===== src/rtl/keypad_entry_pkg.sv =====
// Shared types and helpers for the keypad time-entry controller.
// Used by keypad_time_entry and keypad_edge_detect.
package keypad_entry_pkg;

    localparam int BCD_W = 4;
    localparam logic [7:0] HOUR_MAX   = 8'h23;
    localparam logic [7:0] MINSEC_MAX = 8'h59;

    typedef enum logic [1:0] {
        IDLE   = 2'd0,
        ENTRY  = 2'd1,
        COMMIT = 2'd2
    } entry_state_e;

    // Digits are valid BCD by construction, so nibble pairs compare as plain numbers.
    function automatic logic bcd_entry_valid(input logic [23:0] digits, input int ndigits);
        if (ndigits == 6) begin
            return (digits[23:16] <= HOUR_MAX) && (digits[15:8] <= MINSEC_MAX) &&
                   (digits[7:0] <= MINSEC_MAX);
        end
        return (digits[15:8] <= HOUR_MAX) && (digits[7:0] <= MINSEC_MAX);
    endfunction

endpackage


===== src/rtl/keypad_edge_detect.sv =====
// Key/button event extraction: one-hot check and rising-edge pulses.
// KEYPAD_TIME_ENTRY_DEBOUNCE_EN adds a stability filter in front of the edge detect.
module keypad_edge_detect #(
    parameter int DEBOUNCE_CYC = 4
) (
    input  logic       clk,
    input  logic       reset,
    input  logic [9:0] keypad_buttons,
    input  logic       time_button,
    input  logic       alarm_button,
    output logic       key_event,
    output logic [3:0] key_digit,
    output logic       time_event,
    output logic       alarm_event
);
    logic [11:0] raw;
    logic [11:0] seen;
    logic [11:0] seen_q;
    logic        one_hot;

    if (DEBOUNCE_CYC < 1) begin : g_bad_debounce
        $error("DEBOUNCE_CYC must be at least 1");
    end

    assign raw = {alarm_button, time_button, keypad_buttons};

`ifdef KEYPAD_TIME_ENTRY_DEBOUNCE_EN
    localparam int CW = $clog2(DEBOUNCE_CYC + 1);
    logic [11:0]   raw_q;
    logic [11:0]   stable_q;
    logic [CW-1:0] cnt_q;

    // cnt_q counts consecutive cycles the whole pattern has held its value.
    always_ff @(posedge clk) begin
        if (reset) begin
            raw_q    <= '0;
            stable_q <= '0;
            cnt_q    <= '0;
        end else begin
            raw_q <= raw;
            if (raw != raw_q) begin
                cnt_q <= CW'(1);
            end else begin
                if (cnt_q < CW'(DEBOUNCE_CYC)) cnt_q <= cnt_q + 1'b1;
                if (cnt_q >= CW'(DEBOUNCE_CYC - 1)) stable_q <= raw;
            end
        end
    end

    assign seen = stable_q;
`else
    assign seen = raw;
`endif

    always_ff @(posedge clk) begin
        if (reset) seen_q <= '0;
        else       seen_q <= seen;
    end

    // An event needs an idle keypad beforehand, so chords and held keys never re-arm it.
    assign one_hot   = (seen[9:0] != 10'd0) && ((seen[9:0] & (seen[9:0] - 10'd1)) == 10'd0);
    assign key_event = one_hot && (seen_q[9:0] == 10'd0);

    always_comb begin
        key_digit = '0;
        for (int k = 0; k < 10; k++) begin
            if (seen[k]) key_digit = 4'(k);
        end
    end

    assign time_event  = seen[10] & ~seen_q[10];
    assign alarm_event = seen[11] & ~seen_q[11];

endmodule


===== src/rtl/keypad_time_entry.sv =====
// Keypad entry controller: collects BCD digits, times out, validates and commits HH:MM[:SS].
// Optional KEYPAD_TIME_ENTRY_DEBOUNCE_EN debounces keys and buttons in keypad_edge_detect.
module keypad_time_entry
    import keypad_entry_pkg::*;
#(
    parameter int CLK_PER_SEC  = 256,
    parameter int TIMEOUT_SEC  = 10,
    parameter int NUM_DIGITS   = 4,
    parameter int DEBOUNCE_CYC = 4
) (
    input  logic                        clk,
    input  logic                        reset,
    input  logic [9:0]                  keypad_buttons,
    input  logic                        time_button,
    input  logic                        alarm_button,
    output logic [BCD_W*NUM_DIGITS-1:0] entry_digits,
    output logic [2:0]                  entry_count,
    output logic                        show_entry,
    output logic [BCD_W*NUM_DIGITS-1:0] load_value,
    output logic                        time_load,
    output logic                        alarm_load,
    output logic                        entry_error
);
    localparam int DW        = BCD_W * NUM_DIGITS;
    localparam int TMO_TOTAL = TIMEOUT_SEC * CLK_PER_SEC;
    localparam int TMO_W     = $clog2(TMO_TOTAL + 1);
    localparam logic [TMO_W-1:0] TMO_RELOAD = TMO_W'(TMO_TOTAL);

    localparam logic [1:0] S_IDLE   = 2'(IDLE);
    localparam logic [1:0] S_ENTRY  = 2'(ENTRY);
    localparam logic [1:0] S_COMMIT = 2'(COMMIT);

    if (NUM_DIGITS != 4 && NUM_DIGITS != 6) begin : g_bad_digits
        $error("NUM_DIGITS must be 4 or 6");
    end

    logic             key_event;
    logic [3:0]       key_digit;
    logic             time_event;
    logic             alarm_event;
    logic [1:0]       state_q;
    logic [TMO_W-1:0] tmo_q;
    logic [DW-1:0]    shifted;
    logic [23:0]      digits_ext;
    logic             commit_ok;

    keypad_edge_detect #(.DEBOUNCE_CYC(DEBOUNCE_CYC)) u_edge (
        .clk            (clk),
        .reset          (reset),
        .keypad_buttons (keypad_buttons),
        .time_button    (time_button),
        .alarm_button   (alarm_button),
        .key_event      (key_event),
        .key_digit      (key_digit),
        .time_event     (time_event),
        .alarm_event    (alarm_event)
    );

    assign shifted    = {entry_digits[DW-BCD_W-1:0], key_digit};
    assign digits_ext = 24'(entry_digits);
    assign commit_ok  = (entry_count == 3'(NUM_DIGITS)) && bcd_entry_valid(digits_ext, NUM_DIGITS);

    always_ff @(posedge clk) begin
        if (reset) begin
            state_q      <= S_IDLE;
            tmo_q        <= '0;
            entry_digits <= '0;
            entry_count  <= '0;
            show_entry   <= 1'b0;
            load_value   <= '0;
            time_load    <= 1'b0;
            alarm_load   <= 1'b0;
            entry_error  <= 1'b0;
        end else begin
            time_load   <= 1'b0;
            alarm_load  <= 1'b0;
            entry_error <= 1'b0;
            load_value  <= '0;
            case (state_q)
                S_IDLE: begin
                    if (key_event) begin
                        entry_digits <= shifted;
                        entry_count  <= 3'd1;
                        show_entry   <= 1'b1;
                        tmo_q        <= TMO_RELOAD;
                        state_q      <= S_ENTRY;
                    end
                end
                S_ENTRY: begin
                    // Buttons outrank a same-cycle key; time outranks alarm.
                    if (time_event || alarm_event) begin
                        state_q <= S_COMMIT;
                        if (commit_ok) begin
                            load_value <= entry_digits;
                            time_load  <= time_event;
                            alarm_load <= ~time_event;
                        end else begin
                            entry_error <= 1'b1;
                        end
                    end else if (key_event) begin
                        entry_digits <= shifted;
                        entry_count  <= (entry_count == 3'(NUM_DIGITS)) ? entry_count
                                                                        : entry_count + 3'd1;
                        tmo_q        <= TMO_RELOAD;
                    end else if (tmo_q <= TMO_W'(1)) begin
                        entry_digits <= '0;
                        entry_count  <= '0;
                        show_entry   <= 1'b0;
                        tmo_q        <= '0;
                        state_q      <= S_IDLE;
                    end else begin
                        tmo_q <= tmo_q - 1'b1;
                    end
                end
                S_COMMIT: begin
                    entry_digits <= '0;
                    entry_count  <= '0;
                    show_entry   <= 1'b0;
                    tmo_q        <= '0;
                    state_q      <= S_IDLE;
                end
                default: state_q <= S_IDLE;
            endcase
        end
    end

endmodule


===== config.mk =====
export PLATFORM = ihp-sg13g2
export DESIGN_NAME = keypad_time_entry
export DESIGN_NICKNAME = d
export VERILOG_FILES = /design/src/rtl/keypad_entry_pkg.sv /design/src/rtl/keypad_edge_detect.sv /design/src/rtl/keypad_time_entry.sv
export SDC_FILE = /design/constraint.sdc
export NUM_CORES = 1
export LEC_CHECK = 0
export BUFFER_PORTS_ARGS = -buffer_cell sg13g2_buf_2
export CAP_MARGIN = 20
export CORE_AREA = 20 20 116 119
export CTS_BUF_LIST = sg13g2_buf_2 sg13g2_buf_4 sg13g2_buf_8
export CTS_CLUSTER_DIAMETER = 200
export CTS_CLUSTER_SIZE = 6
export DETAILED_ROUTE_END_ITERATION = 10
export DIE_AREA = 0 0 136 139
export PLACE_DENSITY = 0.86
export SLEW_MARGIN = 20
export SYNTH_ARGS = -nofsm -noshare
export SYNTH_HDL_FRONTEND = slang
export SYNTH_SLANG_ARGS = --single-unit

===== constraint.sdc =====
create_clock -name clk -period 2.25 [get_ports clk]
set_clock_uncertainty 0.1 [all_clocks]
set_input_delay 0.225 -clock clk [delete_from_list [all_inputs] [get_ports clk]]
set_output_delay 0.225 -clock clk [all_outputs]
set_load 0.005 [all_outputs]

Yosys cells after proc, flatten, opt, wreduce, memory -nomap -nowiden --
Index checks and enable logic that the tools add are counted.
Word-level totals: register bits 65, bits in latches 0, RAM bits 0, memory bits (read-only) 0, input port bits 14, output and inout bits 39, logic and storage cells 89, memories kept 0
Operators by class: $add $sub $neg 3, multipliers 0, div/mod/pow operators 0, $lt $le $gt $ge 3, equal/unequal tests 11, shift-type cells 0, mux-type cells 36, bitwise gates (word level) 9, reduce and logical (&&, ||, !) cells 17
Operators by type and width (number):
- 16-bit 2-to-1 mux | 4
- 12-bit 2-to-1 mux | 4
- 16-bit case mux with 3 select lines | 1
- 12-bit case mux with 3 select lines | 1
- 3-bit 2-to-1 mux | 9
- 10-bit logical NOT | 2
- 12-bit by 1-bit <= comparator with 1-bit output (second input constant) | 1
- 2-bit 2-to-1 mux | 6
- 3-bit != test (second input constant) | 4
- 12-bit by 1-bit subtractor with 12-bit output (second input constant) | 1
- 10-bit bitwise AND | 1
- 5-bit AND reduction | 2
- 10-bit nonzero test | 1
- 10-bit by 1-bit subtractor with 10-bit output (second input constant) | 1
- 3-bit case mux with 3 select lines | 1
- 8-bit by 6-bit <= comparator with 1-bit output (second input constant) | 1
- 8-bit by 7-bit <= comparator with 1-bit output (second input constant) | 1
- 4-bit 2-to-1 mux | 2
- 2-bit != test (second input constant) | 4
- 1-bit 2-to-1 mux | 6
- 1-bit inverter | 6
- 3-bit AND reduction | 2
- 1-bit logical AND | 4
- 2-bit case mux with 2 select lines | 1
- other kinds (12) | 13

Longest topological paths before layout --
Gate-level depths: netlist of the first run.
depth in word-level cells 12, mapped depth 9, gate-level depth less buffers 6

Hierarchy --
A second synthesis of the first run with hierarchy kept.
Unflattened totals: cell total of the unflattened synthesis 285, area, all modules 5256.3 sq um
By module, submodules not included:
- keypad_time_entry | times used 1, cells an instance 224, area an instance 4194.9 sq um, sequential area each 2596.4 sq um
- keypad_edge_detect | times used 1, cells an instance 61, area an instance 1061.4 sq um, sequential area each 587.9 sq um

Worst setup path before layout of the first run --
OpenSTA, ideal clock, no wires.
path type input-to-reg, start point in keypad_buttons[1], end point reg tmo_q[10], setup time 0.122 ns, arrival time 1.385 ns, required time 2.028 ns, setup slack 0.643 ns, stages on the path 8, path buffers 2, cell sequence or4_1 -> and2_1 -> or4_1 -> buf_2 -> or4_1 -> buf_4 -> a21oi_1 -> mux2_1
On the way: longest elaborated chain between the ends 8, elaborated cells between the ends (all ways) 11, those cells by class add/sub: 1; eq/ne: 1; mux: 3; bitwise: 1; reduce/logical: 5
RTL lines:
- start, declared | line keypad_time_entry.sv:13 | input logic [9:0] keypad_buttons,
- 10-bit by 1-bit subtractor with 10-bit output | line keypad_edge_detect.sv:61 | assign one_hot = (seen[9:0] != 10'd0) && ((seen[9:0] & (seen[9:0] - 10'd1)) == 10'd0);
- 10-bit bitwise AND | line keypad_edge_detect.sv:61
- 10-bit logical NOT | line keypad_edge_detect.sv:61
- 1-bit logical AND * | line keypad_edge_detect.sv:61
- 1-bit logical AND * | line keypad_edge_detect.sv:62 | assign key_event = one_hot && (seen_q[9:0] == 10'd0);
- 12-bit 2-to-1 mux | line keypad_time_entry.sv:100 | end else if (key_event) begin
- 12-bit 2-to-1 mux | line keypad_time_entry.sv:91 | if (time_event || alarm_event) begin
- 12-bit case mux with 3 select lines | line keypad_time_entry.sv:79 | case (state_q)
- end signal, assigned | line keypad_time_entry.sv:112 | tmo_q <= tmo_q - 1'b1;
- end, declared | line keypad_time_entry.sv:42 | logic [TMO_W-1:0] tmo_q;
Mark *: on every way between the ends. The rest lies on a longest branch, timed or not. The select of a mux whose other input is x is not followed. A chain may end at the register's enable or synchronous reset.

Worst setup path after layout of the first run --
start point in keypad_buttons[1], end point reg tmo_q[4]
Same word-level chain as after synthesis.

==> impl_metrics.py, run 1 <==
metrics = {
    "placement": {
        "gp_congestion": 0.4812,
        "pre_cts_slack_ns": 0.2757,
        "dpl_cell_area_mm2": 0.006432,
        "io_buffers": 52,
        "dp_hpwl_um": 7793,
    },
    "global_routing": {
        "grt_pass1_wl_um": 16460,
        "grt_start_max_net_pins": 17,
        "grt_overflow": 0,
        "grt_pass1_vias": 2562,
        "track_usage": 0.07943,
        "grt_antenna_before_repair": 0,
    },
    "floorplan": {
        "die_y_um": 139,
        "io_pins": 53,
        "dieArea_mm2": 0.01890,
        "core-area_mm2": 0.009027,
        "rows": 25,
        "taps": 0,
        "die_x_um": 136,
        "start_util": 0.6096,
    },
    "critical_path": {
        "path_max_fanout": 7,
        "startpoint_type": "primary input",
        "cp.arrival_ns": 2.16,
        "worstSetupEndpointType": "flip-flop",
        "cp.required_ns": 2.36,
        "criticalPathCategory": "primary input to flip-flop",
    },
    "power_and_ir_drop": {
        "power.leakage_nw": 164.4,
        "p_per_area_mw_per_mm2": 358.5,
        "vdd_drop_max_uv": 3950,
    },
    "clock_tree": {
        "hold_buffers": 13,
        "cts_setup_buffers": 0,
        "clock_sinks": 65,
        "cts_resized": 0,
        "htree_num_levels": 4,
        "tritoncts": "done",
        "root_buffer": "buf_4",
        "clk_path_buf_depth": 2,
        "path_clk_slew_ns": 0.03,
        "insertion_delay_ns": 0.33,
        "cts_buffers": 17,
    },
    "routing": {
        "final_antenna_net_count": 0,
        "routedWlPerCell_um": 21.35,
        "drtPass1Iterations": 4,
        "viasPerCell": 5.207,
        "vias": 2536,
        "totalWireLength_um": 10400,
        "drc": 0,
        "drtIter0Drc": 220,
    },
    "yosys": {
        "netlist_instances": 322,
        "post_synth.cell_area_avg_um2": 17.09,
        "synth_area_mm2": 0.005503,
        "ys_seq_area_frac": 0.5786,
        "synth.mux.area_fraction": 0.03297,
        "ys_types": 28,
        "yosys_warnings": 1,
        "yosys.area_share.simple": 0.2344,
        "ys_seq_elements": 65,
        "yosys.area_share.xor_xnor": 0.002638,
        "synth-compound-area-share": 0.08802,
        "synth_comb_area_leader": "simple AND/OR/NAND/NOR gates",
    },
    "layout": {
        "area_growth_pct": 29.34,
        "n_antenna_cell": 0,
        "stdcell_area_mm2": 0.007118,
        "layout.nets": 488,
        "drive_gt1_frac": 0.1458,
    },
    "timing": {
        "post-route-min-period_ns": 2.044,
        "fin_setup_tns_ns": 0,
        "setup_ws_ns": 0.2059,
        "slew_headroom": 0.8697,
        "worst_pin_slew_ns": 0.3267,
        "hold_viol": 0,
        "rsz0062_at_grt": "no",
        "slew_viol_final": 0,
        "drv_fanout": 1,
        "period_share": 0.9085,
        "setup_viol_count_final": 0,
        "hold_ws_ns": 0.1776,
        "fmax_ghz": 0.4892,
    },
    "outcome": {
        "violations": "fanout limit",
        "status": "finished with violations",
    },
    "job": {
        "cap_violations": 0,
    },
    "min_path": {
        "hold_class": "flip-flop to flip-flop",
    },
}
==> worst paths after layout <==
kind | startpoint | endpoint | slack [ns] | depth (start not counted)
max | keypad_buttons[1] | tmo_q[4] | 0.21 | 10
min | entry_digits[12] | load_value[12] | 0.18 | 1
max reg2reg | tmo_q[2] | tmo_q[4] | 0.36 | 8
min reg2reg | entry_digits[12] | load_value[12] | 0.18 | 1
==> cell usage in the layout, fill, tap and decap left out, types with 3 or more instances in the layout <==
cell	n
o21ai_1	27
nor4_1	9
buf_8	16
nand3b_1	3
nor2_1	23
tielo	3
nor2b_1	15
nand2b_1	4
nand3_1	11
mux2_1	10
nand2_1	21
or2_1	4
dfrbpq_1	65
nor3_1	25
dlygate4sd3_1	13
or4_1	3
buf_1	16
and2_1	21
buf_2	52
a21oi_1	18
tiehi	65
inv_1	51
==> critical path, stage by stage <==
cell and delay [ns]:
dlygate4sd3_1 0.36, buf_2 0.10, or4_1 0.25, and2_1 0.09, or4_1 0.26, nor4_2 0.33
buf_1 0.21, buf_1 0.15, nor3_1 0.06, mux2_1 0.11
==> synth_stat cells <==
library cell	instances	share of area
nor2b_1	15	0.025
nor4_1	9	0.018
buf_4	1	0.0026
or2_1	4	0.0066
and2_1	21	0.035
buf_8	1	0.0043
nand2b_1	4	0.0066
tielo	1	0.0013
mux2_1	10	0.033
nand4_1	2	0.0040
a221oi_1	2	0.0053
or4_1	3	0.0079
buf_1	5	0.0066
buf_2	7	0.012
nor3_1	25	0.041
inv_1	36	0.036
a21oi_1	18	0.030
nand2_1	21	0.028
nand3_1	11	0.018
tiehi	1	0.0013
o21ai_1	27	0.045
a21o_1	2	0.0046
nor2_1	23	0.030
a22oi_1	2	0.0039
nand3b_1	3	0.0069
nor4_2	2	0.0079
dfrbpq_1	65	0.58
xnor2_1	1	0.0026
==> per-layer routing <==
layer / track usage / up-vias / wire length (µm)
Metal1: - / 1372 / -
Metal4: 0.002917 / 4 / 525
Metal2: 0.2112 / 1063 / 5741
Metal5: 0 / - / 8
Metal3: 0.1138 / 97 / 4122
==> sequential cells by signal (all words and copies together), names as in the netlist, 2 cells and up <==
register       flops
entry_count        3
load_value        16
state_q            2
entry_digits      16
u_edge.seen_q     12
tmo_q             12
==> stage by stage <==
stage,total power [mW],utilization,instances
after global routing,2.627,0.7885,487
after global placement,1.652,0.7126,442
after detailed placement,1.655,0.7126,442
final,2.552,0.7885,487
after CTS,2.561,0.7885,487
after floorplan,1.634,-,388
==> power breakdown <==
| group | total [mW] | internal (mW) | switching, mW |
|---|---|---|---|
| logic | 0.0833 | 0.0337 | 0.0495 |
| clock network | 0.893 | 0.555 | 0.338 |
| registers | 1.58 | 1.57 | 0.00245 |
==> cell families (layout without fill, tap and decap cells) <==
group | count (synthesis) | count (layout)
and+or+nand+nor | 143 | 143
xor gates and xnor gates | 1 | 1
other | 2 | 68
buffers and inverters | 50 | 149
muxes | 10 | 10
DFF | 65 | 65
AOI/OAI and AO/OA | 51 | 51
==> cell type report <==
class | count | area [µm²]
Clock buffer | 17 | 391.9
Clock inverter | 15 | 81.65
Fill cell | 368 | 1909
Inverter | 36 | 196.0
Multi-Input combinational cell | 205 | 1970
Sequential cell | 65 | 3184
Tie cell | 68 | 493.5
Timing Repair Buffer | 81 | 800.2
Note: power is estimated with default switching activity, not from simulation.
==> inputs of run 2 (changes only) <==
Settings changed: PLACE_DENSITY 0.86 to 0.87.
==> run 2 against run 1 <==
Effect of this change: the run still ends with fanout limit unresolved; die area unchanged; first-iteration DRC count down 16%; non-clock buffer count did not move; cell count did not move; critical path depth shrank 1; combinational power decreased by 3.4%; hold slack got worse by 0.15 ns; via count fell by 0.24%; sequential share of layout area up 0.057 points.
==> impl_metrics.py, run 2 (synthesis results as in run 1) <==
metrics = {
    "timing": {
        "hold_ws_ns": 0.02844,
        "setup_viol_count_final": 0,
        "rsz0062_at_grt": "no",
        "drv_fanout": 1,
        "worst_pin_slew_ns": 0.3662,
        "fin_setup_tns_ns": 0,
        "slew_viol_final": 0,
        "slew_headroom": 0.8539,
        "hold_viol": 0,
        "setup_ws_ns": 0.3077,
        "period_share": 0.8633,
        "fmax_ghz": 0.5148,
        "post-route-min-period_ns": 1.942,
    },
    "critical_path": {
        "cp.required_ns": 2.36,
        "criticalPathCategory": "primary input to flip-flop",
        "path_max_fanout": 8,
        "worstSetupEndpointType": "flip-flop",
        "cp.arrival_ns": 2.06,
        "startpoint_type": "primary input",
    },
    "routing": {
        "final_antenna_net_count": 0,
        "viasPerCell": 5.195,
        "totalWireLength_um": 10270,
        "vias": 2530,
        "routedWlPerCell_um": 21.08,
        "drtIter0Drc": 185,
        "drtPass1Iterations": 4,
        "drc": 0,
    },
    "floorplan": {
        "taps": 0,
        "io_pins": 53,
        "die_y_um": 139,
        "dieArea_mm2": 0.01890,
        "die_x_um": 136,
        "rows": 25,
        "start_util": 0.6096,
        "core-area_mm2": 0.009027,
    },
    "layout": {
        "multiInputGateArea_mm2": 0.001970,
        "layout.nets": 488,
        "n_antenna_cell": 0,
        "area_growth_pct": 29.18,
        "drive_gt1_frac": 0.1458,
        "nFillCells": 353,
        "mostFrequentLayoutCells": "65 x dfrbpq_1, 65 x tiehi, 52 x buf_2, 51 x inv_1, 27 x o21ai_1",
        "final-seq-area_mm2": 0.003184,
        "reg_top3": "entry_digits x16, load_value x16",
    },
    "power_and_ir_drop": {
        "power.leakage_nw": 169.6,
        "vdd_drop_max_uv": 3346,
        "p_per_area_mw_per_mm2": 357.8,
    },
    "global_routing": {
        "grt_pass1_wl_um": 16550,
        "use_metal2": 0.2195,
        "use_metal4": 0.0004861,
        "grt-busiest-layer": "Metal2",
        "track_usage": 0.07975,
        "grtUsagemetal3": 0.1104,
        "grt_pass1_vias": 2537,
        "grt_start_max_net_pins": 17,
        "grt_antenna_before_repair": 0,
        "grt_overflow": 0,
    },
    "job": {
        "cap_violations": 0,
    },
    "clock_tree": {
        "insertion_delay_ns": 0.33,
        "htree_num_levels": 4,
        "clk_path_buf_depth": 2,
        "cts_buffers": 17,
        "clock_sinks": 65,
        "root_buffer": "buf_4",
        "tritoncts": "done",
        "cts_setup_buffers": 0,
        "path_clk_slew_ns": 0.03,
    },
    "min_path": {
        "hold_class": "primary input to flip-flop",
    },
    "outcome": {
        "violations": "fanout limit",
        "status": "finished with violations",
    },
    "placement": {
        "io_buffers": 52,
        "dp_hpwl_um": 7710,
        "pre_cts_slack_ns": 0.3805,
        "gp_congestion": 0.4736,
    },
}
## run 2: report_power, final
| part | total [mW] | switching (mW) | internal [mW] |
|---|---|---|---|
| sequential | 1.58 | 0.00244 | 1.57 |
| clock | 0.887 | 0.332 | 0.555 |
| combinational | 0.0805 | 0.0477 | 0.0328 |
| total | 2.54 | 0.382 | 2.16 |
## run 2: final timing paths
kind | from | end | slack [ns] | cells after the start
min | keypad_buttons[2] | u_edge.seen_q[2] | 0.03 | 3
max reg2reg | tmo_q[3] | tmo_q[5] | 0.41 | 8
max | keypad_buttons[1] | tmo_q[2] | 0.31 | 9
min reg2reg | entry_digits[12] | load_value[12] | 0.20 | 1
## run 2: what timing repair did
item / 4_1_cts / 5_1_grt
gates resized for setup: 0 / 0
endpoints found under the hold margin: 14 / 0
setup endpoints to repair: 0 / 0
hold buffers: 12 / 0
## run 2: stage by stage
step	power [mW]	instance area (µm²)	util	std cells
2_1_floorplan	1.634	5982	-	388
3_3_place_gp	1.652	6439	0.7134	443
3_5_place_dp	1.655	6439	0.7134	443
4_1_cts	2.555	7109	0.7875	487
5_1_grt	2.621	7109	0.7875	487
6_report	2.543	7109	0.7875	487
## run 2: area by class of cell
type                            instances  area share
Sequential cell                        65      0.4479
Inverter                               36     0.02757
Clock buffer                           17     0.05513
Clock inverter                         15     0.01149
Tie cell                               68     0.06942
Multi-Input combinational cell        205      0.2772
Timing Repair Buffer                   81      0.1113
## run 2: metal layers
metal | vias up | wire, µm
Metal5 | - | 3
Metal4 | 2 | 395
Metal3 | 71 | 4125
Metal2 | 1077 | 5741
Metal1 | 1380 | -
## run 2: critical path: stages
cell	delay (ns)
dlygate4sd3_1	0.37
buf_2	0.10
or4_1	0.23
and2_1	0.09
or4_1	0.26
or4_1	0.31
buf_1	0.18
a21oi_1	0.13
mux2_1	0.18
==> inputs of run 3 (changes only) <==
Settings changed: CORE_AREA 20 20 116 119 to 20 20 114 117, DIE_AREA 0 0 136 139 to 0 0 134 137, SYNTH_HIERARCHICAL set to 1.
==> run 3 against run 2 <==
Effect of this change: the flow still finishes with violations (fanout limit); fmax is 5.6% lower; cell area is 3.9% lower; sequential share of layout area increased by 1.8 points; flip-flop and latch count did not move; clock-buffer cell count is the same; wire length shrank 3.7%; critical endpoint is now entry_digits[11]; critical path depth grew 4; cell count down 7.4%; first-iteration DRC count down 4.3%.
==> impl_metrics.py, run 3 <==
metrics = {
    "routing": {
        "metal3_length_um": 3753,
        "viasPerCell": 5.222,
        "totalWireLength_um": 9888,
        "drtPass1Iterations": 4,
        "drc": 0,
        "routedWlPerCell_um": 21.92,
        "vias": 2355,
        "metal4_length_um": 376,
        "final_antenna_net_count": 0,
        "wl_metal2_um": 5757,
        "drtIter0Drc": 177,
    },
    "yosys": {
        "synth.most_common_cell": "dfrbpq_1",
        "synth_area_mm2": 0.005256,
        "post_synth.cell_area_avg_um2": 18.44,
        "synth_area_leaders": "dfrbpq_1 61%, o21ai_1 4.7%, nor2b_1 3.5%, nand2_1 3.3%, and2_1 3.1%",
        "synth_top_area_share": 0.6058,
        "ys_types": 33,
        "ys_seq_area_frac": 0.6058,
        "yosys_warnings": 4,
        "netlist_instances": 285,
        "synthTopCellsByCount": "65 x dfrbpq_1, 27 x o21ai_1, 24 x nand2_1",
        "synth_flop_cell": "dfrbpq_1",
        "yosysTopAreaCell": "dfrbpq_1",
        "ys_seq_elements": 65,
    },
    "power_and_ir_drop": {
        "power.leakage_nw": 149.3,
        "vdd_drop_max_uv": 5419,
        "p_per_area_mw_per_mm2": 372.1,
    },
    "layout": {
        "n_antenna_cell": 0,
        "mostFrequentLayoutCells": "65 x dfrbpq_1, 65 x tiehi, 52 x buf_2, 36 x inv_1, 27 x o21ai_1",
        "area_growth_pct": 29.96,
        "layout.nets": 452,
        "reg_top3": "entry_digits x16, load_value x16",
        "nFillCells": 330,
        "drive_gt1_frac": 0.1685,
    },
    "timing": {
        "drv_fanout": 1,
        "slew_headroom": 0.8645,
        "fmax_ghz": 0.4859,
        "period_share": 0.9147,
        "rsz0062_at_grt": "no",
        "slew_viol_final": 0,
        "post-route-min-period_ns": 2.058,
        "hold_ws_ns": 0.1828,
        "setup_viol_count_final": 0,
        "hold_viol": 0,
        "fin_setup_tns_ns": 0,
        "worst_pin_slew_ns": 0.3397,
        "setup_ws_ns": 0.1919,
    },
    "critical_path": {
        "critical_path.cell_chain": "dlygate4sd3_1, buf_2, nor4_1, nand2_1, xnor2_1, nor4_2, buf_1, nand2b_1, nand2b_1, nor2_2, buf_1, nand2_1, o21ai_1",
        "cp.required_ns": 2.34,
        "path_max_fanout": 8,
        "cpPeakStageDelay_ns": 0.37,
        "cp.arrival_ns": 2.15,
        "criticalPathCategory": "primary input to flip-flop",
        "startpoint_type": "primary input",
        "worstSetupEndpointType": "flip-flop",
        "crit_path_top_delay_cell": "dlygate4sd3_1",
    },
    "floorplan": {
        "die_y_um": 137,
        "taps": 0,
        "io_pins": 53,
        "core-area_mm2": 0.008491,
        "start_util": 0.6190,
        "die_x_um": 134,
        "rows": 24,
        "dieArea_mm2": 0.01836,
    },
    "outcome": {
        "status": "finished with violations",
        "violations": "fanout limit",
    },
    "global_routing": {
        "grt_pass1_vias": 2390,
        "grt_start_max_net_pins": 17,
        "grt_pass1_wl_um": 15780,
        "track_usage": 0.07833,
        "grt_antenna_before_repair": 0,
        "grt_overflow": 0,
    },
    "placement": {
        "pre_cts_slack_ns": 0.2926,
        "dp_hpwl_um": 7140,
        "gp_congestion": 0.5265,
        "io_buffers": 52,
    },
    "clock_tree": {
        "root_buffer": "buf_4",
        "clk_path_buf_depth": 2,
        "insertion_delay_ns": 0.33,
        "tritoncts": "done",
        "cts_buffers": 17,
        "clock_sinks": 65,
        "cts_resized": 0,
        "cts_setup_buffers": 0,
        "path_clk_slew_ns": 0.03,
        "htree_num_levels": 4,
    },
    "job": {
        "cap_violations": 0,
    },
    "min_path": {
        "hold_class": "primary input to flip-flop",
    },
}
run 3: path summary, 6_finish.rpt:
kind	cells after the start	slack, ns	end	startpoint
min	5	0.18	entry_digits[0]	keypad_buttons[5]
max	13	0.19	entry_digits[11]	keypad_buttons[4]
max reg2reg	11	0.31	entry_digits[11]	u_edge/seen_q[2]
min reg2reg	1	0.20	load_value[12]	entry_digits[12]
run 3: repair_timing:
item,in CTS,in global routing
hold endpoints to repair,12,0
hold buffers,13,0
setup endpoints to repair,0,0
run 3: area by class of cell:
type	count	area (µm²)	share of cell area
flip-flops and latches	65	3184	0.4661
clock buffers	17	391.9	0.05737
inverters	21	114.3	0.01673
tie cells	68	493.5	0.07224
repair buffers	78	778.4	0.1139
clock inverters	15	81.65	0.01195
multi-input cells	187	1787	0.2616
run 3: logic make-up after synthesis:
logic type,Yosys count,synth area share
other cells,3,0.004142
buf+inv,30,0.05005
mux,1,0.003452
simple gates,130,0.2258
compound gates,49,0.09147
flops,65,0.6058
xor+xnor,7,0.01933
run 3: power breakdown:
group	internal [mW]	total (mW)	switching (mW)
registers	1.57	1.58	0.00237
clock network	0.555	0.887	0.332
logic	0.0331	0.0786	0.0454
total	2.16	2.54	0.380
run 3: per-stage QoR:
| step | std cells | utilization | area [µm²] | power [mW] |
|---|---|---|---|---|
| after floorplan | 350 | - | 5728 | 1.634 |
| after global placement | 406 | 0.7237 | 6145 | 1.649 |
| after detailed placement | 406 | 0.7237 | 6145 | 1.652 |
| after CTS | 451 | 0.8045 | 6831 | 2.554 |
| after global routing | 451 | 0.8045 | 6831 | 2.620 |
| final | 451 | 0.8045 | 6831 | 2.542 |
run 3: metal layers:
metal | GRT usage | vias to the layer above | share of wire
Metal1 | - | 1253 | -
Metal2 | 0.2182 | 1047 | 0.58
Metal3 | 0.1075 | 55 | 0.38
Metal4 | 0 | 0 | 0.038
Metal5 | 0 | - | 0
run 3: critical path, delay by kind of cell:
| kind | cells | cell delay, ns |
|---|---|---|
| AND/OR/NAND/NOR | 7 | 0.92 |
| buffers and inverters | 4 | 0.83 |
| XOR/XNOR | 1 | 0.12 |
| AO/OA/AOI/OAI | 1 | 0.06 |
